==> src/rtl/plab2_proc_imul_arbiter_pkg.sv <==
// Shared types for the multicore integer-multiplier arbiter: FSM encoding,
// multiplier request message layout and pointer-width helper.
package plab2_proc_imul_arbiter_pkg;

  localparam int unsigned imul_req_nbits = 67;

  // Multiplier request: {func, a, b}; func 0 selects multiply.
  typedef struct packed {
    logic [2:0]  func;
    logic [31:0] a;
    logic [31:0] b;
  } imul_req_msg_t;

  typedef enum logic {
    IDLE = 1'b0,
    BUSY = 1'b1
  } arb_state_e;

  // Pointer/owner width; a single core still needs one storage bit.
  function automatic int unsigned ptr_nbits(input int unsigned n);
    return (n > 1) ? $clog2(n) : 1;
  endfunction

endpackage

==> src/rtl/plab2_proc_imul_arbiter_rr_arb.sv <==
// Combinational round-robin grant: first requester at or after ptr, wrapping.
module plab2_proc_imul_arbiter_rr_arb #(
  parameter int unsigned p_num_cores = 4,
  parameter int unsigned p_ptr_nbits = 2
) (
  input  logic [p_num_cores-1:0] req,
  input  logic [p_ptr_nbits-1:0] ptr,
  output logic [p_num_cores-1:0] grant,
  output logic [p_ptr_nbits-1:0] grant_idx
);

  logic                   found;
  logic [p_ptr_nbits-1:0] sel;

  always_comb begin
    grant     = '0;
    grant_idx = '0;
    found     = 1'b0;
    sel       = '0;
    for (int unsigned i = 0; i < p_num_cores; i++) begin
      sel = p_ptr_nbits'((32'(ptr) + i) % p_num_cores);
      if (!found && req[sel]) begin
        grant[sel] = 1'b1;
        grant_idx  = sel;
        found      = 1'b1;
      end
    end
  end

endmodule

==> src/rtl/plab2_proc_imul_arbiter.sv <==
// Shares one variable-latency multiplier among several cores: round-robin
// issue, one operation in flight, response routed back to the issuing core.
module plab2_proc_imul_arbiter
  import plab2_proc_imul_arbiter_pkg::*;
#(
  parameter int unsigned p_num_cores = 4,
  parameter int unsigned p_req_nbits = imul_req_nbits
) (
  input  logic                               clk,
  input  logic                               reset,
  input  logic [p_num_cores-1:0]             req_val,
  output logic [p_num_cores-1:0]             req_rdy,
  input  logic [p_num_cores*p_req_nbits-1:0] req_msg,
  output logic [p_num_cores-1:0]             resp_val,
  input  logic [p_num_cores-1:0]             resp_rdy,
  output logic [31:0]                        resp_msg,
  output logic                               mul_in_val,
  input  logic                               mul_in_rdy,
  output logic [p_req_nbits-1:0]             mul_in_msg,
  input  logic                               mul_out_val,
  output logic                               mul_out_rdy,
  input  logic [31:0]                        mul_out_msg
);

  localparam int unsigned ptr_w = ptr_nbits(p_num_cores);
  localparam logic [ptr_w-1:0] last_idx = ptr_w'(p_num_cores - 1);

  arb_state_e             state, state_next;
  logic [ptr_w-1:0]       ptr, ptr_next;
  logic [ptr_w-1:0]       owner, owner_next;
  logic [p_num_cores-1:0] grant;
  logic [ptr_w-1:0]       grant_idx;
  logic                   issue_xfer;
  logic                   resp_xfer;

  plab2_proc_imul_arbiter_rr_arb #(
    .p_num_cores (p_num_cores),
    .p_ptr_nbits (ptr_w)
  ) u_rr_arb (
    .req       (req_val),
    .ptr       (ptr),
    .grant     (grant),
    .grant_idx (grant_idx)
  );

  assign issue_xfer = (|req_val) & mul_in_rdy;
  assign resp_xfer  = mul_out_val & resp_rdy[owner];

  // State, pointer and owner registers
  always_ff @(posedge clk) begin
    if (reset) begin
      state <= IDLE;
      ptr   <= '0;
      owner <= '0;
    end else begin
      state <= state_next;
      ptr   <= ptr_next;
      owner <= owner_next;
    end
  end

  // Next-state: advance the pointer past the granted core only on a real issue
  always_comb begin
    state_next = state;
    ptr_next   = ptr;
    owner_next = owner;
    case (state)
      IDLE: begin
        if (issue_xfer) begin
          owner_next = grant_idx;
          ptr_next   = (grant_idx == last_idx) ? '0 : ptr_w'(grant_idx + 1'b1);
          state_next = BUSY;
        end
      end
      BUSY: begin
        if (resp_xfer) begin
          state_next = IDLE;
        end
      end
      default: state_next = IDLE;
    endcase
  end

  // Outputs: request steering in IDLE, response routing in BUSY
  always_comb begin
    req_rdy     = '0;
    resp_val    = '0;
    resp_msg    = mul_out_msg;
    mul_in_val  = 1'b0;
    mul_in_msg  = '0;
    mul_out_rdy = 1'b0;
    if (!reset) begin
      case (state)
        IDLE: begin
          mul_in_val = |req_val;
          req_rdy    = grant & {p_num_cores{mul_in_rdy}};
          for (int unsigned i = 0; i < p_num_cores; i++) begin
            if (grant[i]) begin
              mul_in_msg = req_msg[i*p_req_nbits +: p_req_nbits];
            end
          end
        end
        BUSY: begin
          resp_val[owner] = mul_out_val;
          mul_out_rdy     = resp_rdy[owner];
        end
        default: ;
      endcase
    end
  end

endmodule

==> config.mk <==
export PLATFORM = asap7
export DESIGN_NAME = plab2_proc_imul_arbiter
export DESIGN_NICKNAME = d
export VERILOG_FILES = /design/src/rtl/plab2_proc_imul_arbiter_pkg.sv /design/src/rtl/plab2_proc_imul_arbiter_rr_arb.sv /design/src/rtl/plab2_proc_imul_arbiter.sv
export SDC_FILE = /design/constraint.sdc
export NUM_CORES = 1
export LEC_CHECK = 0
export ABC_CLOCK_PERIOD_IN_PS = 310
export CAP_MARGIN = 20
export CORE_AREA = 1 1 13.4 13.6
export CORNER = TC
export DETAILED_ROUTE_END_ITERATION = 12
export DIE_AREA = 0 0 14.4 14.6
export DONT_BUFFER_PORTS = 1
export SLEW_MARGIN = 20
export SYNTH_ARGS = -nofsm -noshare
export SYNTH_HDL_FRONTEND = slang
export SYNTH_SLANG_ARGS = --single-unit
==> constraint.sdc <==
# times in ps, capacitances in fF
create_clock -name clk -period 310 [get_ports clk]
set_clock_uncertainty 10 [all_clocks]
set_input_delay 31 -clock clk [delete_from_list [all_inputs] [get_ports clk]]
set_output_delay 31 -clock clk [all_outputs]
set_load 3 [all_outputs]
[Word level (Yosys, flattened, before mapping)]
Cells that the tools add are included.
Cells by class
  add/subtract/negate cells: 4
  order comparisons: 10
  equality and inequality tests: 1
  muxes and demuxes: 49
  bitwise operators: 8
  reduce and logical (&&, ||, !) cells: 13
Operator list (count)
  $mux 67: 6
  $mux 4: 8
  $mux 1: 19
  $lt 2x3->1 const B: 5
  $or 4x4->4: 3
  $bmux 1 s2: 5
  $demux 1 s2: 5
  $ge 2x1->1 const B: 5
  $mux 2: 5
  $and 4x4->4: 2
  $logic_and 1x1->1: 8
  $add 2x1->2 const B: 2
  $add 2x2->2 const B: 2
  $reduce_or 4->1: 1
  $logic_not 1->1: 3
  $and 1x1->1: 2
  $eq 2x2->1 const B: 1
  $pmux 1 s2: 1
  $reduce_and 2->1: 1
  $not 1->1: 1
Word-level totals
  register bits: 5
  input bits: 312
  output and inout port bits: 109

[Depth between registers and ports, before layout]
Gate-level depths: netlist of the first run.
  depth in word-level cells: 18
  mapped depth: 8
  depth with buffers taken out: 5

[By module]
Synthesis of the first run repeated with hierarchy kept, for this count alone.
Second synthesis, totals
  cell total of the unflattened synthesis: 636
  area, all modules: 58.991 sq um
By module, submodules not included
  plab2_proc_imul_arbiter: instances 1, cells an instance 604, area each 55.535 sq um, sequential area each 1.458 sq um
  plab2_proc_imul_arbiter_rr_arb: instances 1, cells an instance 32, area each 3.455 sq um, sequential area each 0.000 sq um

[Least setup slack after synthesis of the first run]
No wires, ideal clock.
  path type: reg2out
  start: register ptr[1]
  end: output port mul_in_msg[57]
  arrival time: 282.3 ps
  data required time: 269.0 ps
  slack: -13.3 ps
  stages on the path, launching flop included: 8
  path buffers: 2
  path through: DFFHQNx1 -> AND2x2 -> AO21x1 -> AO221x2 -> BUFx6f -> BUFx4f -> OR3x1 -> OA211x2
Between the ends
  cells in the longest elaborated chain, start to end: 18
  elaborated cells on any way between the ends: 53
RTL lines
  start, declared: RTL line plab2_proc_imul_arbiter.sv:29  | logic [ptr_w-1:0] ptr, ptr_next;
  start signal, assigned: RTL line plab2_proc_imul_arbiter.sv:57  | ptr <= ptr_next;
  parallel branches: the longest is 11 deep, another holds $lt 2x3->1
  $mux 4 *: RTL line plab2_proc_imul_arbiter_rr_arb.sv:22  | if (!found && req[sel]) begin
  $mux 67 (3 in series): RTL line plab2_proc_imul_arbiter.sv:98  | if (grant[i]) begin
  $mux 67 *: RTL line plab2_proc_imul_arbiter.sv:98
  $mux 67 *: RTL line plab2_proc_imul_arbiter.sv:93  | case (state)
  $mux 67 *: RTL line plab2_proc_imul_arbiter.sv:92  | if (!reset) begin
  end, declared: RTL line plab2_proc_imul_arbiter.sv:19  | output logic [p_req_nbits-1:0] mul_in_msg,
Every way passes the cells marked *. The select of a mux whose other input is x is not followed.

[Worst setup path after layout of the first run]
  start: register ptr[1]
  end: output port mul_in_msg[27]
The elaborated chain is that of the path after synthesis.

==> results of run 1 <==
-- cell type report --
class                   count  area (µm²)
clock buffers               4       0.379
fillers                   673         105
inverters                  11       0.481
multi-input cells         338        37.3
flip-flops and latches      5        1.46
well taps                  92        2.68
repair buffers             36        5.93
-- per-stage QoR --
step                      total power (W)  std cells
after CTS                        0.000355        477
after global placement           0.000303        467
after detailed placement         0.000308        467
final                            0.000380        486
after global routing             0.000393        486
after floorplan                  0.000307        443
-- timing repair --
| item | CTS | global route |
|---|---|---|
| hold buffers | 3 | 0 |
| setup buffers | 1 | 4 |
| endpoints found under the setup margin | 71 | 71 |
| pin swaps | 12 | 19 |
| cloned | 2 | 6 |
| resized for setup | 35 | 27 |
| hold endpoints to repair | 3 | 0 |
-- per-layer routing --
metal	global-route usage	vias to the layer above	part of all wire
M1	-	1605	-
M2	0.175	2301	0.29
M3	0.161	609	0.40
M4	0.0662	238	0.20
M5	0.0512	12	0.11
M6	0.00212	0	0.0016
M7	0	-	0
-- synthesized netlist by cell type (all sizes together) (3+ instances only) --
| cell type | instances | area (µm²) |
|---|---|---|
| OA211 | 92 | 10.7 |
| BUF | 89 | 6.94 |
| OR3 | 67 | 5.86 |
| OA21 | 53 | 5.41 |
| AO22 | 46 | 6.04 |
| AND2 | 29 | 2.54 |
| OA22 | 21 | 3.06 |
| INV | 11 | 0.481 |
| AND4 | 6 | 0.612 |
| DFFHQN | 5 | 1.46 |
| AO21 | 4 | 0.350 |
| NAND2 | 4 | 0.350 |
| AND3 | 3 | 0.262 |
| NOR2 | 3 | 0.262 |
-- registers in the layout, summed over array words and instances (netlist names) --
register	count
owner	2
state	1
ptr	2
-- power breakdown --
group | switching (W) | total [W] | internal, W | leakage [nW]
Clock | 0.00000813 | 0.0000285 | 0.0000203 | 0.426
Combinational | 0.000162 | 0.000326 | 0.000165 | 41.7
Sequential | 0.00000305 | 0.0000250 | 0.0000220 | 1.13
Total | 0.000173 | 0.000380 | 0.000207 | 43.2
-- worst min path at each step --
stage                          end         from  slack [ps]  cells past startpoint
5_1_grt        ptr[1]$_SDFFE_PP0P_   mul_in_rdy           8                      2
3_3_place_gp      state$_SDFF_PP0_        reset          16                      1
3_5_place_dp      state$_SDFF_PP0_        reset          16                      1
4_1_cts           state$_SDFF_PP0_  mul_out_val           6                      3
2_1_floorplan     state$_SDFF_PP0_        reset          16                      1
6_report          state$_SDFF_PP0_  mul_out_val           7                      3
-- logic make-up (layout without fill, tap and decap cells) --
group,Yosys count,count (layout),synth area share
AND/OR/NAND/NOR,115,115,0.224
flip-flops,5,5,0.0318
XOR/XNOR,1,1,0.00350
AO/OA/AOI/OAI,222,222,0.579
buffers and inverters,100,51,0.162
-- worst register-to-register path, stage delays in order (launching register included) --
cell      delay (ps)
DFFHQNx1          59
BUFx3             30
OA211x2           40
OA21x2            39
BUFx6f            31
XNOR2x2           34
OA21x2            20
==> summary.md, run 1 <==
| Metric | Value |
|---|---|
| Leakage dissipation | 43.2 nW |
| M4 wire length | 361 µm |
| Vias | 4765 |
| Initial Util | 0.298 |
| CP Cell Sequence | BUFx3 > BUFx6f > OAI22x1 > AND2x2 > OA21x2 > BUFx12f > AO22x1 > OA211x2 |
| Inserted Clock Buffers | 3 |
| Final instance area | 48.2 µm² |
| First-pass GRT wire length | 2.48 mm |
| Drt wl/cell | 3.78 µm |
| Relative slew margins | 0.709 |
| Nets | 707 |
| Pre-antenna DRT Iters | 4 |
| Max IR drop VDD | 0.00166 V |
| R2r startpoint | ptr[1]$_SDFFE_PP0P_ |
| Starting DRC count in detailed routing | 149 |
| Skew-Pair Late Insertion Delay | 45 ps |
| Slowest stage delay, CP | 60 ps |
| Worst endpoint required time | 269 ps |
| Diodes inserted | 0 |
| R2r setup slk | 38 ps |
| Setup TNS | -3417 ps |
| Most frequent cells in the layout | 92 x OA211x2, 67 x OR3x1, 53 x OA21x2 |
| CTS tree | built |
| Status | complete, but fails checks |
| Mapped Nets | 755 |
| I/O Buffers | 0 |
| Synth Warn # | 1 |
| Unrepaired setup endpoints after global routing | yes |
| WP data arrival | 327 ps |
| Mapped Area | 45.8 µm² |
| Sequential area share after synthesis | 0.0318 |
| Final GP Congestion | 0.583 |
| M2 Routed Length | 535 µm |
| Wirelength, routed | 1.84 mm |
| Antenna Nets Post-Route | 0 |
| Syn Area/Cell | 0.103 µm² |
| Ports | 421 |
| M3 WL post-DR | 730 µm |
| Area growth from synthesis to layout | 5.32% |
| Hold crit path type | primary input to register |
| Dpl ws | -4.71 ps |
| H-tree Lvls | 1 |
| Fmax | 2720 MHz |
| Pins over their slew limit | 0 |
| Failing checks | negative setup slack |
| Placed inst area | 44.1 µm² |
| R2r worst-path depth | 6 |
| Distinct cells, synth | 27 |
| Worst Path Class, Setup | register to output pin |
| Crit path buf inv count | 3 |
| DIE AREA | 210 µm² |
| CP Max Fanout | 31 |
| All-Layer GR Usage | 0.0916 |
| Clock-pin slew on the worst setup and hold paths | 11 ps |
| Final setup margin | -58.1 ps |
| Final core occ | 0.314 |
| DR DRC count | 0 |
| Top delay family on crit path | compound AO/OA/AOI/OAI gates |
| Vias in the first global route | 4516 |
| Hold Vio Cnt, Final | 0 |
| Layout cell share with drive strength beyond 1 | 0.642 |
| CP Capture Point | mul_in_msg[27] |
| Std-Cell Rows | 46 |
| GR Overflow Total | 0 |
| Chip height | 14.6 µm |
| Clock Root Buffer | BUFx4 |
| Max cap viols | 0 |
| Levels on crit path | 8 |
| CP Launch Type | register |
| Synthesized flop and latch total | 5 |
| Worst Setup SP | ptr[1]$_SDFFE_PP0P_ |
| R2R Path End | ptr[1]$_SDFFE_PP0P_ |
| WHS | 6.80 ps |
| Min Tclk post-route | 368 ps |
| Core area | 154 µm² |
| Post-synth ARST share | 0 |
| Crit. End Element | output pin |
| Most common cell after layout, fill and taps aside | OA211x2 |
| HPWL Detailed | 1.41 mm |
| Period utilization | 1.19 |
| Largest net degree at the start of global routing | 45 |
| Least-Margin Pin Slew | 93.2 ps |
| Clock Path Buffers | 2 |
| # clock sinks | 5 |
| Synth Flop Type | DFFHQNx1 |
| PwrDens | 7870 nW/µm² |
| DR vias/cell | 9.80 |
| Die X | 14.4 µm |
| Cells after Synth | 443 |
| Final Setup Violations | 71 |
| Slowest cell on crit path | DFFHQNx1 |
No activity file was read; power rests on OpenSTA's default activity.
==> inputs of run 2 (changes only) <==
--- a/config.mk
+++ b/config.mk
@@ -12,6 +12,7 @@
 export DETAILED_ROUTE_END_ITERATION = 12
 export DIE_AREA = 0 0 14.4 14.6
 export DONT_BUFFER_PORTS = 1
+export PLACE_DENSITY = 0.52
 export SLEW_MARGIN = 20
 export SYNTH_ARGS = -nofsm -noshare
 export SYNTH_HDL_FRONTEND = slang
==> summary.md, run 2 (synthesis results as in run 1) <==
| Metric | Value |
|---|---|
| Status | complete, but fails checks |
| Failing checks | negative setup slack |
| M2 Track Usage GR | 0.177 |
| Unrepaired setup endpoints after global routing | yes |
| CP Launch Type | register |
| I/O Buffers | 0 |
| Largest registers | owner: 2 flops, ptr: 2 flops, state: 1 flops |
| Die X | 14.4 µm |
| DR DRC count | 0 |
| All-Layer GR Usage | 0.0903 |
| Max cap viols | 0 |
| Area growth from synthesis to layout | 2.90% |
| Antenna Nets Post-Route | 0 |
| CTS tree | built |
| Clock-pin slew on the worst setup and hold paths | 11 ps |
| Inserted Clock Buffers | 3 |
| Period utilization | 1.20 |
| Fillcell total | 713 |
| Global routing usage on M4 | 0.0471 |
| Final instance area | 47.1 µm² |
| Drt wl/cell | 3.72 µm |
| PwrDens | 7670 nW/µm² |
| HPWL Detailed | 1.43 mm |
| Max IR drop VDD | 0.00164 V |
| Worst Path Class, Setup | register to output pin |
| Layout cell share with drive strength beyond 1 | 0.628 |
| First-pass GRT wire length | 2.46 mm |
| Pre-antenna DRT Iters | 4 |
| Final GP Congestion | 0.581 |
| Nets | 714 |
| Final setup margin | -63.1 ps |
| Core area | 154 µm² |
| M3 WL post-DR | 735 µm |
| DIE AREA | 210 µm² |
| M2 Routed Length | 546 µm |
| Vias in the first global route | 4403 |
| CP Max Fanout | 30 |
| Hold Vio Cnt, Final | 0 |
| Least-Margin Pin Slew | 92.9 ps |
| Skew-Pair Late Insertion Delay | 45 ps |
| Vias | 4836 |
| Dpl ws | -14.1 ps |
| Wirelength, routed | 1.83 mm |
| Initial Util | 0.298 |
| Clock Root Buffer | BUFx4 |
| Clock Path Buffers | 2 |
| Fmax | 2680 MHz |
| M4 wire length | 326 µm |
| # clock sinks | 5 |
| GR Overflow Total | 0 |
| Final Setup Violations | 70 |
| Largest net degree at the start of global routing | 65 |
| WP data arrival | 332 ps |
| Starting DRC count in detailed routing | 144 |
| Worst endpoint required time | 269 ps |
| Min Tclk post-route | 373 ps |
| Chip height | 14.6 µm |
| Ports | 421 |
| M3 Use GR | 0.163 |
| Most frequent cells in the layout | 92 x OA211x2, 67 x OR3x1, 54 x OA21x2 |
| Grt peak-use layer | M2 |
| Leakage dissipation | 40.7 nW |
| Std-Cell Rows | 46 |
| Relative slew margins | 0.710 |
| Diodes inserted | 0 |
| DR vias/cell | 9.81 |
| H-tree Lvls | 1 |
| Placed inst area | 44.4 µm² |
| Pins over their slew limit | 0 |
| Most common cell after layout, fill and taps aside | OA211x2 |
| Hold crit path type | primary input to register |
| Crit. End Element | output pin |
-- run 2: critical path, cell delays in order, from the launching register on --
cell	delay, ps
DFFHQNx1	65
AND2x2	31
OA21x2	25
AO221x2	43
BUFx10	29
OR3x1	37
OA211x2	42
-- run 2: final cells by class --
type                            instances  area (µm²)  share of cell area
Multi-Input combinational cell        339        37.2               0.789
Inverter                               11       0.481              0.0102
Sequential cell                         5        1.46              0.0309
Clock buffer                            4       0.379             0.00804
Tap cell                               92        2.68              0.0569
Timing Repair Buffer                   42        4.94               0.105
-- run 2: worst paths after layout --
kind                       start                  end  slack, ps  depth (start not counted)
max          ptr[1]$_SDFFE_PP0P_       mul_in_msg[30]        -63                          6
min                  mul_out_val     state$_SDFF_PP0_          7                          3
max reg2reg  ptr[1]$_SDFFE_PP0P_  ptr[1]$_SDFFE_PP0P_         28                          6
min reg2reg  ptr[0]$_SDFFE_PP0P_  ptr[0]$_SDFFE_PP0P_         76                          2
-- run 2: where the power goes --
group          internal, W  switching [W]   total, W
sequential       0.0000220     0.00000338  0.0000254
combinational     0.000151       0.000157   0.000308
clock            0.0000203     0.00000795  0.0000283
total             0.000194       0.000168   0.000362
-- run 2: repair_timing --
action                                  in CTS  in global routing
pin swaps                                    4                 13
hold buffers                                 3                  0
endpoints found under the setup margin      70                 71
setup buffers                                4                  3
endpoints found under the hold margin        3                  0
gates cloned                                 1                  7
gates resized for setup                      6                 17
-- run 2: metal layers --
layer | vias up | part of all wire
M2 | 2317 | 0.30
M4 | 249 | 0.18
M6 | 0 | 0.0027
M7 | - | 0
M3 | 627 | 0.40
M5 | 22 | 0.12
M1 | 1621 | -
-- run 2: stage by stage --
stage	std cells	setup TNS (ps)	utilization	hold slack [ps]	total power, W
after floorplan	443	-405	-	15.7	0.000307
after global placement	471	-378	0.289	16.5	0.000307
after detailed placement	471	-627	0.289	16.5	0.000310
after CTS	483	-3434	0.298	5.81	0.000347
after global routing	493	-4311	0.307	7.62	0.000375
final	493	-3868	0.307	6.77	0.000362
==> inputs of run 3 (changes only) <==
--- a/config.mk
+++ b/config.mk
@@ -7,12 +7,14 @@
 export LEC_CHECK = 0
 export ABC_CLOCK_PERIOD_IN_PS = 310
 export CAP_MARGIN = 20
-export CORE_AREA = 1 1 13.4 13.6
+export CELL_PAD_IN_SITES_DETAIL_PLACEMENT = 0
+export CELL_PAD_IN_SITES_GLOBAL_PLACEMENT = 2
+export CORE_AREA = 1 1 14.2 14.4
 export CORNER = TC
 export DETAILED_ROUTE_END_ITERATION = 12
-export DIE_AREA = 0 0 14.4 14.6
+export DIE_AREA = 0 0 15.2 15.4
 export DONT_BUFFER_PORTS = 1
-export PLACE_DENSITY = 0.52
+export PLACE_DENSITY = 0.81
 export SLEW_MARGIN = 20
 export SYNTH_ARGS = -nofsm -noshare
 export SYNTH_HDL_FRONTEND = slang
==> summary.md, run 3 (synthesis results as in run 1) <==
| Metric | Value |
|---|---|
| GR Overflow Total | 0 |
| CTS tree | built |
| CP Max Fanout | 45 |
| Hold crit path type | primary input to register |
| Slowest stage delay, CP | 59 ps |
| Nets | 701 |
| Relative slew margins | 0.705 |
| Die X | 15.2 µm |
| Antenna Nets Post-Route | 0 |
| Most common cell after layout, fill and taps aside | OA211x2 |
| Most frequent cells in the layout | 92 x OA211x2, 67 x OR3x1, 53 x OA21x2 |
| Initial Util | 0.264 |
| Final total power | 0.000357 W |
| Worst endpoint required time | 269 ps |
| Clock-pin slew on the worst setup and hold paths | 11 ps |
| Chip height | 15.4 µm |
| WP data arrival | 322 ps |
| Diodes inserted | 0 |
| Final setup margin | -53.5 ps |
| Std-Cell Rows | 49 |
| # clock sinks | 5 |
| Dpl ws | -4.05 ps |
| Pre-antenna DRT Iters | 4 |
| Largest registers | owner: 2 flops, ptr: 2 flops, state: 1 flops |
| Clock Root Buffer | BUFx4 |
| Final core occ | 0.268 |
| Min Tclk post-route | 363 ps |
| All-Layer GR Usage | 0.0829 |
| Final Setup Violations | 70 |
| Period utilization | 1.17 |
| DR DRC count | 0 |
| CP Cell Sequence | INVx1 > AO21x1 > AOI221x1 > BUFx6f > BUFx12f > OA22x2 > OA211x2 |
| CP Launch Type | register |
| Core area | 174 µm² |
| Hold Vio Cnt, Final | 0 |
| Fillcell total | 733 |
| DR vias/cell | 9.83 |
| Unrepaired setup endpoints after global routing | yes |
| Crit. End Element | output pin |
| Largest net degree at the start of global routing | 46 |
| WHS | 6.81 ps |
| Ports | 421 |
| Skew-Pair Late Insertion Delay | 45 ps |
| Setup TNS | -3375 ps |
| Starting DRC count in detailed routing | 127 |
| Inserted Clock Buffers | 3 |
| Max IR drop VDD | 0.00138 V |
| PwrDens | 7680 nW/µm² |
| Drt wl/cell | 3.74 µm |
| Slowest cell on crit path | DFFHQNx1 |
| Area growth from synthesis to layout | 1.46% |
| DIE AREA | 234 µm² |
| Least-Margin Pin Slew | 94.5 ps |
| Fmax | 2750 MHz |
| Clock Path Buffers | 2 |
| Max cap viols | 0 |
| Status | complete, but fails checks |
| Vias in the first global route | 4453 |
| Vias | 4775 |
| Layout cell share with drive strength beyond 1 | 0.606 |
| HPWL Detailed | 1.44 mm |
| Pins over their slew limit | 0 |
| I/O Buffers | 0 |
| Wirelength, routed | 1.82 mm |
| H-tree Lvls | 1 |
| Final GP Congestion | 0.577 |
| First-pass GRT wire length | 2.51 mm |
| Worst Path Class, Setup | register to output pin |
| Failing checks | negative setup slack |
| Leakage dissipation | 39.7 nW |
-- run 3: worst max-delay path: cells and delay by family (launching register included) --
| kind | cells | cell delay (ps) |
|---|---|---|
| buf+inv | 3 | 69 |
| flops | 1 | 59 |
| compound gates | 4 | 128 |
-- run 3: repair_timing --
| action | 4_1_cts | 5_1_grt |
|---|---|---|
| endpoints found under the setup margin | 71 | 71 |
| gates resized for setup | 15 | 10 |
| hold buffers | 3 | 0 |
| pin swaps | 6 | 4 |
| endpoints found under the hold margin | 3 | 0 |
| gates cloned | 1 | 2 |
| setup buffers | 3 | 0 |
-- run 3: routing by layer --
metal | part of all wire | wire length (µm) | track usage
M5 | 0.11 | 209 | 0.0510
M2 | 0.28 | 507 | 0.157
M6 | 0.0060 | 11 | 0.00495
M3 | 0.41 | 743 | 0.148
M7 | 0 | 0 | 0
M4 | 0.19 | 348 | 0.0531
-- run 3: power by group --
group          leakage [nW]  switching (W)   total, W  internal [W]
combinational          38.2       0.000156   0.000303      0.000147
sequential             1.13     0.00000318  0.0000252     0.0000220
clock                 0.426     0.00000818  0.0000285     0.0000203
-- run 3: through the flow --
stage	std cells	area [µm²]
after floorplan	443	46.1
after global placement	473	44.2
after detailed placement	473	44.2
after CTS	484	45.9
final	486	46.5
after global routing	486	46.5
-- run 3: layout make-up --
type	instances	area, µm²	share of cell area
Clock buffer	4	0.379	0.00816
Tap cell	98	2.86	0.0615
Multi-Input combinational cell	338	37.1	0.798
Sequential cell	5	1.46	0.0314
Timing Repair Buffer	30	4.21	0.0907
Inverter	11	0.481	0.0104
-- run 3: final timing paths --
kind	from	end	slack, ps	depth (start not counted)
hold / removal	mul_out_val	state$_SDFF_PP0_	7	3
setup / recovery	ptr[1]$_SDFFE_PP0P_	mul_in_msg[17]	-53	7
setup reg to reg	ptr[1]$_SDFFE_PP0P_	ptr[1]$_SDFFE_PP0P_	30	6
hold reg to reg	ptr[0]$_SDFFE_PP0P_	ptr[0]$_SDFFE_PP0P_	74	2
